$ cat config.mk
export PLATFORM = asap7
export DESIGN_NAME = change_dispenser
export DESIGN_NICKNAME = d
export VERILOG_FILES = /design/src/rtl/change_dispenser.sv
export SDC_FILE = /design/constraint.sdc
export NUM_CORES = 1
export LEC_CHECK = 0
export ABC_AREA = 1
export BUFFER_PORTS_ARGS = -buffer_cell BUFx2_ASAP7_75t_R
export CORE_UTILIZATION = 50
export CORNER = TC
export DETAILED_ROUTE_END_ITERATION = 6
export HOLD_SLACK_MARGIN = 12.0
export PLACE_DENSITY_LB_ADDON = 0.25
export SLEW_MARGIN = 20
export SYNTH_ARGS = -nofsm -noshare
export SYNTH_HDL_FRONTEND = slang
export SYNTH_SLANG_ARGS = --single-unit
$ cat constraint.sdc
# times in ps, capacitances in fF
create_clock -name clk -period 1140 [get_ports clk]
set_input_delay 228 -clock clk [delete_from_list [all_inputs] [get_ports clk]]
set_output_delay 228 -clock clk [all_outputs]
set_load 10 [all_outputs]
$ cat src/rtl/change_dispenser.sv
// Coin-return unit: pays a dollar amount out as 10/5/1 coins, largest first,
// through a valid/ack hopper handshake while tracking per-hopper inventory.
//
// state  | meaning
// -------+-------------------------------------------------------------
// IDLE   | ready for a change request
// SELECT | pick the largest coin that fits the remainder and is in stock
// EJECT  | coin requested from hopper, waiting for eject_ack
// DONE   | one-cycle completion pulse, short/short_amount valid
module change_dispenser #(
   parameter int               AMT_W    = 8,
   parameter int               CNT_W    = 8,
   parameter logic [CNT_W-1:0] INIT_CNT = '0
) (
   input  logic             clk,
   input  logic             reset,
   input  logic             req_valid,
   output logic             req_ready,
   input  logic [AMT_W-1:0] req_amount,
   output logic             eject_valid,
   output logic [1:0]       eject_coin,
   input  logic             eject_ack,
   output logic             done,
   output logic             short,
   output logic [AMT_W-1:0] short_amount,
   output logic             busy,
   input  logic             restock,
   input  logic [1:0]       restock_sel,
   input  logic [CNT_W-1:0] restock_qty,
   output logic [CNT_W-1:0] cnt_10,
   output logic [CNT_W-1:0] cnt_5,
   output logic [CNT_W-1:0] cnt_1
);

   localparam logic [1:0] COIN_NONE = 2'd0;
   localparam logic [1:0] COIN_10   = 2'd1;
   localparam logic [1:0] COIN_5    = 2'd2;
   localparam logic [1:0] COIN_1    = 2'd3;

   typedef enum logic [1:0] {
      IDLE   = 2'd0,
      SELECT = 2'd1,
      EJECT  = 2'd2,
      DONE   = 2'd3
   } state_t;

   state_t           state, state_next;
   logic [AMT_W-1:0] remaining, remaining_next;
   logic [1:0]       coin_next;
   logic             short_next;
   logic [AMT_W-1:0] short_amount_next;
   logic             ack_take;

   function automatic logic [AMT_W-1:0] coin_value(input logic [1:0] code);
      logic [AMT_W-1:0] val;
      case (code)
         COIN_10: val = AMT_W'(10);
         COIN_5:  val = AMT_W'(5);
         COIN_1:  val = AMT_W'(1);
         default: val = '0;
      endcase
      return val;
   endfunction

   // Add restock and subtract an ack in one step so a same-edge pair nets out
   // before saturation; a decrement never hits an empty hopper.
   function automatic logic [CNT_W-1:0] next_count(
      input logic [CNT_W-1:0] cur,
      input logic             add_en,
      input logic [CNT_W-1:0] qty,
      input logic             dec
   );
      logic [CNT_W:0] sum;
      sum = {1'b0, cur} + (add_en ? {1'b0, qty} : {(CNT_W+1){1'b0}})
            - {{CNT_W{1'b0}}, dec};
      if (sum[CNT_W])
         return '1;
      return sum[CNT_W-1:0];
   endfunction

   assign req_ready   = (state == IDLE);
   assign busy        = (state != IDLE);
   assign eject_valid = (state == EJECT);
   assign done        = (state == DONE);
   assign ack_take    = (state == EJECT) && eject_ack;

   always_comb begin
      state_next        = state;
      remaining_next    = remaining;
      coin_next         = eject_coin;
      short_next        = short;
      short_amount_next = short_amount;
      case (state)
         IDLE: begin
            if (req_valid) begin
               remaining_next    = req_amount;
               short_next        = 1'b0;
               short_amount_next = '0;
               state_next        = (req_amount == '0) ? DONE : SELECT;
            end
         end
         SELECT: begin
            if ((remaining >= coin_value(COIN_10)) && (cnt_10 != '0)) begin
               coin_next  = COIN_10;
               state_next = EJECT;
            end else if ((remaining >= coin_value(COIN_5)) && (cnt_5 != '0)) begin
               coin_next  = COIN_5;
               state_next = EJECT;
            end else if ((remaining >= coin_value(COIN_1)) && (cnt_1 != '0)) begin
               coin_next  = COIN_1;
               state_next = EJECT;
            end else begin
               short_next        = 1'b1;
               short_amount_next = remaining;
               state_next        = DONE;
            end
         end
         EJECT: begin
            if (eject_ack) begin
               remaining_next = remaining - coin_value(eject_coin);
               coin_next      = COIN_NONE;
               state_next     = (remaining_next == '0) ? DONE : SELECT;
            end
         end
         DONE: begin
            state_next = IDLE;
         end
         default: begin
            state_next = IDLE;
         end
      endcase
   end

   always_ff @(posedge clk or negedge reset) begin
      if (!reset) begin
         state        <= IDLE;
         remaining    <= '0;
         eject_coin   <= COIN_NONE;
         short        <= 1'b0;
         short_amount <= '0;
      end else begin
         state        <= state_next;
         remaining    <= remaining_next;
         eject_coin   <= coin_next;
         short        <= short_next;
         short_amount <= short_amount_next;
      end
   end

   always_ff @(posedge clk or negedge reset) begin
      if (!reset) begin
         cnt_10 <= INIT_CNT;
         cnt_5  <= INIT_CNT;
         cnt_1  <= INIT_CNT;
      end else begin
         cnt_10 <= next_count(cnt_10, restock && (restock_sel == COIN_10), restock_qty,
                              ack_take && (eject_coin == COIN_10));
         cnt_5  <= next_count(cnt_5, restock && (restock_sel == COIN_5), restock_qty,
                              ack_take && (eject_coin == COIN_5));
         cnt_1  <= next_count(cnt_1, restock && (restock_sel == COIN_1), restock_qty,
                              ack_take && (eject_coin == COIN_1));
      end
   end

endmodule

==> out/metrics.yaml, run 1 <==
h-tree-depth: 2
yosysSeqAreaShare_pct: 24.5
num_rows: 43
gp_congestion: 0.590
grt_overflow: 0
clockBufferDepth: 2
post-cts-setup-buffer-count: 0
status: "finished clean"
final_nets: 673
grtUsagem3_pct: 19.2
io_pins: 62
synthToLayoutAreaGrowth_pct: 12.2
netlist_instances: 544
finClkSkew_ps: 4.43
dpl.hpwl_um: 1190
peakVddDrop_v: 0.00190
drt_iter0_drc: 98
power.switching_uw: 301
drt-wirelength-per-cell_um: 1.91
synth_warnings: 1
grt_max_degree: 46
die_h_um: 13.8
cp-start-kind: "input port"
power_density_nw_per_um2: 6750
gr-usage-m2_pct: 20.6
final_max_slew_viol_count: 0
root_buffer: "BUFx4"
diodes: 0
grt_setup_unrepaired: "false"
tightest_slew_ps: 197
cts_sinks: 45
avgViaCountPerCell: 6.87
final_area_um2: 78.2
async_flop_share_pct: 100
finalCritPeriodShare_pct: 54.0
drc: 0
tns_ps: 0
routed_wl_um: 1390
critical_path_class: "input port to flip-flop"
drive_gt1_share_pct: 22.4
fin_util_pct: 57.2
layout_min_cycle_time_ps: 616
clk_latency_ps: 59
synth_largest_area_cell: "DFFASRHQNx1"
r2r_slack_ps: 626
critPathRequiredTime_ps: 1180
die_w_um: 13.8
cp_max_fo: 13
grt_busiest_layer: "M2"
setup_viol: 0
initial_core_util_pct: 51.0
core_area_um2: 137
final_common_cell: "INVx1"
ys_ff_latch: 45
gr-usage-all-layers_pct: 9.10
power_frac_clock_pct: 5.2
hold_slack_ps: 54.6
switching_share_pct: 57.0
fill_cells: 783
p_seq_share_pct: 18.5
grt_pass1_wl_um: 2310
hold_viol_final: 0
power_leakage_nw: 51.5
fmax_mhz: 1620
p_int_uw: 227
slew_headroom_pct: 38.4
multiInputGateArea_um2: 47.4
dieArea_um2: 191
ctsResizeCount: 0
end_kind: "flip-flop"
use_m4_pct: 2.08
grt_pass1_vias: 4975
synth_area_per_cell_um2: 0.128
ant_nets: 0
placed_cell_area_um2: 77.2
place_ws_ps: 459
fin_ws_ps: 524
most-common-layout-cells: "84 x INVx1, 61 x BUFx2, 58 x OAI21x1, 58 x AOI21x1, 56 x NAND2x1"
cp.arrival_ps: 656
vias: 5003
synth.distinct_cells: 34
cts.clk_slew.worst_paths_ps: 29
syn_area_um2: 69.7
io_buffers: 61
cap_violations: 0
worstHoldPathType: "flip-flop to flip-flop"
hold_buffers: 0
yosysTopAreaCellShare_pct: 24.5
regArea_um2: 17.1
synth_ff_type: "DFFASRHQNx1"
p_comb_share_pct: 76.4
synth.area.top_cells: "DFFASRHQNx1 24%, AOI21x1 9.7%, OAI21x1 9.7%, NAND2x1 7.0%, NAND3x1 6.7%"
first_pass_iters: 3
cts_tree: "built"
numCtsBuffers: 5
final timing paths:
check                      cells past startpoint                     endpoint                   startpoint
min in group asynchronous                      1           cnt_1[4]$_DFF_PN0_                        reset
min reg2reg                                    1  short_amount[0]$_DFFE_PN0P_  short_amount[0]$_DFFE_PN0P_
min                                            1  short_amount[0]$_DFFE_PN0P_  short_amount[0]$_DFFE_PN0P_
max in group asynchronous                      1           cnt_5[7]$_DFF_PN0_                        reset
max reg2reg                                   15           cnt_1[0]$_DFF_PN0_         state[1]$_DFFE_PN0P_
max                                           15           cnt_5[7]$_DFF_PN0_               restock_sel[1]
sequential cells by signal, summed over array words and instances, names as in the netlist:
register      count
state             2
cnt_1             8
cnt_10            8
cnt_5             8
eject_coin        2
remaining         8
short             1
short_amount      8
cell usage after synthesis, types with 2 or more instances:
| cell | count |
|---|---|
| AOI21x1 | 58 |
| OAI21x1 | 58 |
| AO32x1 | 2 |
| AND3x1 | 10 |
| BUFx2 | 7 |
| AND4x1 | 7 |
| NOR3x1 | 24 |
| NAND2x1 | 56 |
| AO21x1 | 17 |
| INVx2 | 3 |
| OAI22x1 | 8 |
| XOR2x2 | 28 |
| OR3x1 | 6 |
| NOR2x2 | 4 |
| NAND2x2 | 13 |
| BUFx3 | 5 |
| NOR2x1 | 36 |
| AND2x2 | 12 |
| OR2x2 | 2 |
| INVx1 | 84 |
| NAND3x1 | 29 |
| FAx1 | 9 |
| DFFASRHQNx1 | 45 |
| XNOR2x2 | 4 |
| OA21x2 | 6 |
| BUFx6f | 3 |
power groups by stage:
stage	clock network [mW]	logic (mW)	registers (mW)
2_1_floorplan	0	0.366	0.0923
3_3_place_gp	0	0.399	0.0984
3_5_place_dp	0	0.403	0.0989
4_1_cts	0.0274	0.405	0.0974
5_1_grt	0.0286	0.422	0.0990
6_report	0.0273	0.403	0.0976
per-stage QoR:
stage	instances	total power, mW
after CTS	728	0.529
final	728	0.528
after floorplan	588	0.458
after global placement	720	0.498
after detailed placement	720	0.502
after global routing	728	0.550
critical path, cell delays in order:
cell and delay (ps):
BUFx2 31, NAND2x2 22, NOR2x1 74, NAND2x1 31, XOR2x2 46, NOR2x1 14
FAx1 33, INVx1 28, NOR2x1 21, AOI21x1 14, AOI21x1 24, NOR3x1 18
OAI21x1 20, NAND2x2 24, NAND2x1 20
area by class of cell:
class	count	area share, %
clock buffers	5	0.652
tie cells	45	2.52
inverters	87	4.92
well taps	86	3.21
multi-input cells	396	60.6
repair buffers	61	5.68
flip-flops and latches	45	21.8
clock inverters	3	0.652
cell families (layout without fill, tap and decap cells):
group | Yosys count | count (layout) | synth area share [%]
AO/OA/AOI/OAI | 152 | 152 | 25.0
XOR/XNOR | 32 | 32 | 7.36
adder cells (fa/ha/maj) | 9 | 9 | 2.63
buffers and inverters | 102 | 156 | 7.51
flip-flops | 45 | 45 | 24.5
other | 1 | 45 | 0.0627
AND/OR/NAND/NOR | 203 | 203 | 33.0
per-layer routing:
layer | up-vias | wire length (µm)
M1 | 1917 | -
M2 | 2792 | 513
M3 | 243 | 714
M4 | 51 | 117
M5 | 0 | 48
M6 | 0 | 0
M7 | - | 0
No activity file was read; power rests on OpenSTA's default activity.
==> inputs of run 2 (changes only) <==
Settings changed: ABC_AREA 1 to 0.
Clock period 1140 ps to 530 ps, I/O delays scaled along.
==> out/metrics.yaml, run 2 <==
synth.area.top_cells: "DFFASRHQNx1 25%, XNOR2x2 8.1%, AO21x1 6.1%, NAND2x1 5.0%, INVx1 4.2%"
final_nets: 650  # -3.4%
placed_cell_area_um2: 73.9  # -4.2%
cp-start-kind: "flip-flop"
cp.depth: 15  # unchanged
grt_pass1_wl_um: 2300  # -0.30%
fin_util_pct: 57.5  # +0.23 points
layout_min_cycle_time_ps: 499
grt_setup_unrepaired: "false"
post-cts-setup-buffer-count: 0  # unchanged
synthToLayoutAreaGrowth_pct: 11.9
slowest_stage: "DFFASRHQNx1"
core_area_um2: 130  # -4.6%
io_pins: 62  # unchanged
critical_path_class: "flip-flop to flip-flop"
drc: 0  # unchanged
dr_wl_m4_um: 165  # +41%
dpl.hpwl_um: 1150  # -2.8%
hold_viol_final: 0  # unchanged
synth.distinct_cells: 46  # +35%
place_ws_ps: 22.0  # -436 ps
syn_area_um2: 67.0  # -3.9%
slew_headroom_pct: 32.8  # -5.5 points
final_common_cell: "INVx1"
drt-wirelength-per-cell_um: 2.09  # +9.4%
finClkSkew_ps: 6.30  # +1.86 ps
h-tree-depth: 2  # unchanged
critPathRequiredTime_ps: 573  # -607 ps
synth_largest_area_cell: "DFFASRHQNx1"
tightest_slew_ps: 215  # +17.6 ps
critPathMaxStageDelay_ps: 67  # -8 ps
reg2regPathDepth: 15  # unchanged
yosysSeqAreaShare_pct: 25.5  # +0.98 points
initial_core_util_pct: 51.4  # +0.37 points
async_flop_share_pct: 100  # unchanged
numCtsBuffers: 5  # unchanged
dieArea_um2: 184  # -3.3%
netlist_instances: 527  # -3.1%
crit_top_cell: "NAND2x1"
vias: 5258  # +5.1%
diodes: 0  # unchanged
die_w_um: 13.6  # -1.7%
grt_overflow: 0  # unchanged
clk_latency_ps: 64  # +4 ps
worstHoldPathType: "input port to flip-flop"
cts.clk_slew.worst_paths_ps: 31  # +2 ps
final_area_um2: 75.0  # -4.2%
drive_gt1_share_pct: 35.9  # +13 points
status: "finished clean"
cp.arrival_ps: 542  # -114 ps
routed_wl_um: 1470  # +5.6%
die_h_um: 13.6  # -1.7%
gp_congestion: 0.579  # -1.8%
finalCritPeriodShare_pct: 94.2
crit_family: "simple AND/OR/NAND/NOR gates"
fin_ws_ps: 30.7  # -493 ps
synth_ff_type: "DFFASRHQNx1"
min_delay_path_depth: 2  # +1
first_pass_iters: 6  # +3
grt_pass1_vias: 4810  # -3.3%
tns_ps: 0  # unchanged
ant_nets: 0  # unchanged
p_total_mw: 1.10  # +110%
cp_max_fo: 10  # -3
final_max_slew_viol_count: 0  # unchanged
end_kind: "flip-flop"
cts_sinks: 45  # unchanged
cts_tree: "built"
clockBufferDepth: 2  # unchanged
path_cells: "INVx1 -> NAND2x1 -> INVx3 -> NAND2x1 -> OR3x1 -> XNOR2x2 -> NOR2x1 -> FAx1 -> INVx1 -> FAx1 -> AO221x1 -> OA21x2 -> OA33x2 -> XNOR2x2 -> NAND2x1"
yosysMostFrequentCell: "INVx1"
synth_area_per_cell_um2: 0.127  # -0.77%
route.m3.wl_um: 715  # +0.14%
io_buffers: 61  # unchanged
m2_length_um: 536  # +4.5%
cap_violations: 0  # unchanged
hold_buffers: 0  # unchanged
most-common-layout-cells: "63 x INVx1, 61 x BUFx2, 47 x AO21x1"
power_density_nw_per_um2: 14700  # +120%
yosysTopAreaCellShare_pct: 25.5  # +0.98 points
fill_cells: 711  # -9.2%
grt_max_degree: 46  # unchanged
peakVddDrop_v: 0.00533  # +180%
gr-usage-all-layers_pct: 9.90  # +0.80 points
num_rows: 42  # -2.3%
crit_buf_inv: 3  # +1
ys_ff_latch: 45  # unchanged
avgViaCountPerCell: 7.48  # +8.8%
ctsResizeCount: 0  # unchanged
synth_warnings: 1  # unchanged
synthTopCellsByCount: "64 x INVx1, 47 x AO21x1, 45 x DFFASRHQNx1"
setup_viol: 0  # unchanged
fmax_mhz: 2000
power_leakage_nw: 52.9  # +2.7%
drt_iter0_drc: 117  # +19%
root_buffer: "BUFx4"
## run 2: cell count changes in the layout (fill, tap and decap cells not counted), moves of 18 or more
cell	delta
AO21x1	+30
AOI21x1	-49
INVx1	-21
NAND2x1	-18
NAND3x1	-29
NOR2x1	-18
NOR3x1	-24
OAI21x1	-37
XNOR2x2	+30
XOR2x2	-18
## run 2: where the power goes
part	internal [mW]	switching (mW)	leakage, nW
Combinational	0.368	0.449	43.9
Clock	0.0210	0.0409	0.978
Sequential	0.155	0.0651	8.05
Total	0.544	0.555	52.9
## run 2: worst reg2reg max path: stages, from the launching register on
cell and delay (ps):
DFFASRHQNx1 67, INVx1 32, NAND2x1 22, INVx3 21
NAND2x1 23, OR3x1 38, XNOR2x2 34, NOR2x1 17
FAx1 32, INVx1 22, FAx1 36, AO221x1 40
OA21x2 25, OA33x2 27, XNOR2x2 35, NAND2x1 10
## run 2: per-layer routing
| layer | GRT usage, % | share of wire, % | vias to the layer above |
|---|---|---|---|
| M1 | - | - | 1933 |
| M5 | 2.82 | 3.7 | 0 |
| M2 | 23.0 | 36 | 2884 |
| M6 | 0 | 0 | 0 |
| M4 | 2.99 | 11 | 57 |
| M3 | 19.6 | 49 | 384 |
| M7 | 0 | 0 | - |
## run 2: layout make-up
class	instances	area (µm²)	share of cell area, %
tap	84	2.45	3.27
timing repair buffer	71	5.38	7.18
clock buffer	5	0.510	0.681
clock inverter	3	0.525	0.700
tie	45	1.97	2.63
sequential	45	17.1	22.8
inverter	66	2.97	3.97
multi-input combinational	384	44.1	58.8
## run 2: cells by family after synthesis
logic type / synth area share [%]
simple gates: 25.7
compound gates: 26.4
buf+inv: 8.68
xor+xnor: 10.8
flops: 25.5
fa+ha+maj: 2.94
other cells: 0.0653
## run 2: path summary, 6_finish.rpt
path,start,end,slack (ps)
hold / removal,eject_ack,state[1]$_DFFE_PN0P_,55
min in group asynchronous,reset,short_amount[1]$_DFFE_PN0P_,78
hold reg to reg,short$_DFFE_PN0P_,short$_DFFE_PN0P_,56
setup reg to reg,state[1]$_DFFE_PN0P_,cnt_1[7]$_DFF_PN0_,31
setup / recovery,state[1]$_DFFE_PN0P_,cnt_1[7]$_DFF_PN0_,31
max in group asynchronous,reset,cnt_10[1]$_DFF_PN0_,405
## run 2: per-stage QoR
stage / hold WS [ps] / cells
finish: 55.1 / 703
global route: 54.0 / 703
CTS: 54.9 / 703
detailed placement: 57.9 / 695
global placement: 56.9 / 695
floorplan: 55.2 / 571
==> inputs of run 3 (changes only) <==
Settings changed: CELL_PAD_IN_SITES_DETAIL_PLACEMENT set to 0, CELL_PAD_IN_SITES_GLOBAL_PLACEMENT set to 1, CORE_UTILIZATION 50 to 43.
==> out/metrics.yaml, run 3 (synthesis gave the netlist of run 2 again) <==
status: "finished clean"
p_int_uw: 544  # about the same
most-common-layout-cells: "63 x INVx1, 61 x BUFx2, 47 x AO21x1"
power.switching_uw: 560  # +0.77%
end_kind: "flip-flop"
critical_path_class: "flip-flop to flip-flop"
initial_core_util_pct: 44.4  # -7.0 points
first_pass_iters: 3  # -3
routed_wl_um: 1550  # +5.1%
finClkSkew_ps: 4.83  # -1.46 ps
critPathMaxStageDelay_ps: 67  # about the same
cap_violations: 0  # unchanged
ctsResizeCount: 0  # unchanged
hold_viol_final: 0  # unchanged
cp_max_fo: 10  # unchanged
grt_pass1_wl_um: 2400  # +4.4%
clk_latency_ps: 63  # about the same
die_h_um: 14.5  # +6.7%
h-tree-depth: 2  # unchanged
finalCritPeriodShare_pct: 93.8  # -0.43 points
power_density_nw_per_um2: 14700  # +0.23%
tns_ps: 0  # unchanged
grt_max_degree: 46  # unchanged
hold_buffers: 0  # unchanged
die_w_um: 14.5  # +6.7%
numCtsBuffers: 5  # unchanged
io_buffers: 61  # unchanged
fill_cells: 851  # +20%
critPathRequiredTime_ps: 572  # about the same
p_comb_share_pct: 74.4  # about the same
p_seq_share_pct: 20.0  # about the same
m2_length_um: 615  # +15%
cts_tree: "built"
gp_congestion: 0.557  # -3.8%
fin_ws_ps: 32.9  # +2.27 ps
drt-wirelength-per-cell_um: 2.18  # +4.2%
avgViaCountPerCell: 7.48  # about the same
cp-start-kind: "flip-flop"
synthToLayoutAreaGrowth_pct: 12.0
place_ws_ps: 21.8  # -0.182 ps
io_pins: 62  # unchanged
fmax_mhz: 2010  # +0.46%
drive_gt1_share_pct: 35.9  # unchanged
cts.clk_slew.worst_paths_ps: 31  # about the same
crit_top_cell: "NAND2x1"
slew_headroom_pct: 27.7  # -5.2 points
slowest_stage: "DFFASRHQNx1"
cts_sinks: 45  # unchanged
grt_pass1_vias: 4797  # -0.27%
tightest_slew_ps: 231  # +16.6 ps
grt_overflow: 0  # unchanged
setup_viol: 0  # unchanged
switching_share_pct: 50.7  # +0.19 points
hold_slack_ps: 55.7  # +0.617 ps
core_area_um2: 151  # +16%
dr_wl_m4_um: 129  # -22%
worstHoldPathType: "flip-flop to flip-flop"
dieArea_um2: 210  # +14%
num_rows: 45  # +7.1%
final_common_cell: "INVx1"
power_frac_clock_pct: 5.6  # about the same
root_buffer: "BUFx4"
gr-usage-all-layers_pct: 8.90  # -1.0 points
cp.arrival_ps: 539  # -3 ps
post-cts-setup-buffer-count: 0  # unchanged
dpl.hpwl_um: 1210  # +4.7%
ant_nets: 0  # unchanged
diodes: 0  # unchanged
grt_setup_unrepaired: "false"
final_cells: 709  # +0.85%
drc: 0  # unchanged
clockBufferDepth: 2  # unchanged
peakVddDrop_v: 0.00319  # -40%
path_cells: "INVx1 -> NAND2x1 -> INVx3 -> NAND2x1 -> OR3x1 -> XNOR2x2 -> NOR2x1 -> FAx1 -> INVx1 -> FAx1 -> AO221x1 -> OA21x2 -> OA33x2 -> XNOR2x2 -> NAND2x1"
final_max_slew_viol_count: 0  # unchanged
power_leakage_nw: 52.8  # -0.19%
final_nets: 650  # unchanged
drt_iter0_drc: 114  # -2.6%
vias: 5303  # +0.86%
route.m3.wl_um: 742  # +3.8%
layout_min_cycle_time_ps: 497  # -2.27 ps
dpl.cell_count: 701  # +0.86%
==> run 3: changes by cell type in the layout (fill, tap and decap cells not counted) <==
cell    before  now
BUFx3        9   10
BUFx6f       1    0
==> run 3: worst paths after layout <==
check                                     end  slack [ps]  cells after the start            startpoint
max reg2reg                cnt_1[7]$_DFF_PN0_          33                     15  state[1]$_DFFE_PN0P_
min in group asynchronous   short$_DFFE_PN0P_          77                      1                 reset
min reg2reg                 short$_DFFE_PN0P_          56                      1     short$_DFFE_PN0P_
max                        cnt_1[7]$_DFF_PN0_          33                     15  state[1]$_DFFE_PN0P_
min                         short$_DFFE_PN0P_          56                      1     short$_DFFE_PN0P_
max in group asynchronous  cnt_1[3]$_DFF_PN0_         399                      1                 reset
==> run 3: area by class of cell <==
class	count	area, µm²	share of cell area (%)
clock inverters	3	0.525	0.699
multi-input cells	384	44.1	58.7
well taps	90	2.62	3.50
repair buffers	71	5.32	7.09
tie cells	45	1.97	2.62
inverters	66	2.97	3.96
clock buffers	5	0.510	0.680
flip-flops and latches	45	17.1	22.7
==> run 3: per-layer routing <==
layer,share of wire [%],vias to the layer above,GRT usage [%]
M7,0,-,0
M6,0,0,0
M5,3.8,0,2.73
M4,8.3,60,2.09
M3,48,298,17.2
M2,40,3012,21.4
M1,-,1933,-
==> run 3: worst max-delay path, delay by kind of cell (launching register included) <==
| family | cells | cell delay [ps] |
|---|---|---|
| adder cells (fa/ha/maj) | 2 | 66 |
| flip-flops | 1 | 67 |
| AO/OA/AOI/OAI | 3 | 90 |
| buffers and inverters | 3 | 75 |
| XOR/XNOR | 2 | 68 |
| AND/OR/NAND/NOR | 5 | 109 |
==> run 3: power groups by stage <==
stage | clock [mW] | combinational, mW | sequential (mW)
final | 0.0621 | 0.821 | 0.221
after global routing | 0.0666 | 0.853 | 0.224
after CTS | 0.0628 | 0.822 | 0.220
after detailed placement | 0 | 0.819 | 0.223
after global placement | 0 | 0.815 | 0.223
after floorplan | 0 | 0.769 | 0.188
==> run 3: per-stage QoR <==
stage | total power [mW] | area, µm² | util [%]
after detailed placement | 1.04 | 74.1 | 49.1
after CTS | 1.10 | 75.1 | 49.8
after floorplan | 0.958 | 69.0 | -
after global routing | 1.14 | 75.1 | 49.8
after global placement | 1.04 | 74.1 | 49.1
final | 1.10 | 75.1 | 49.8
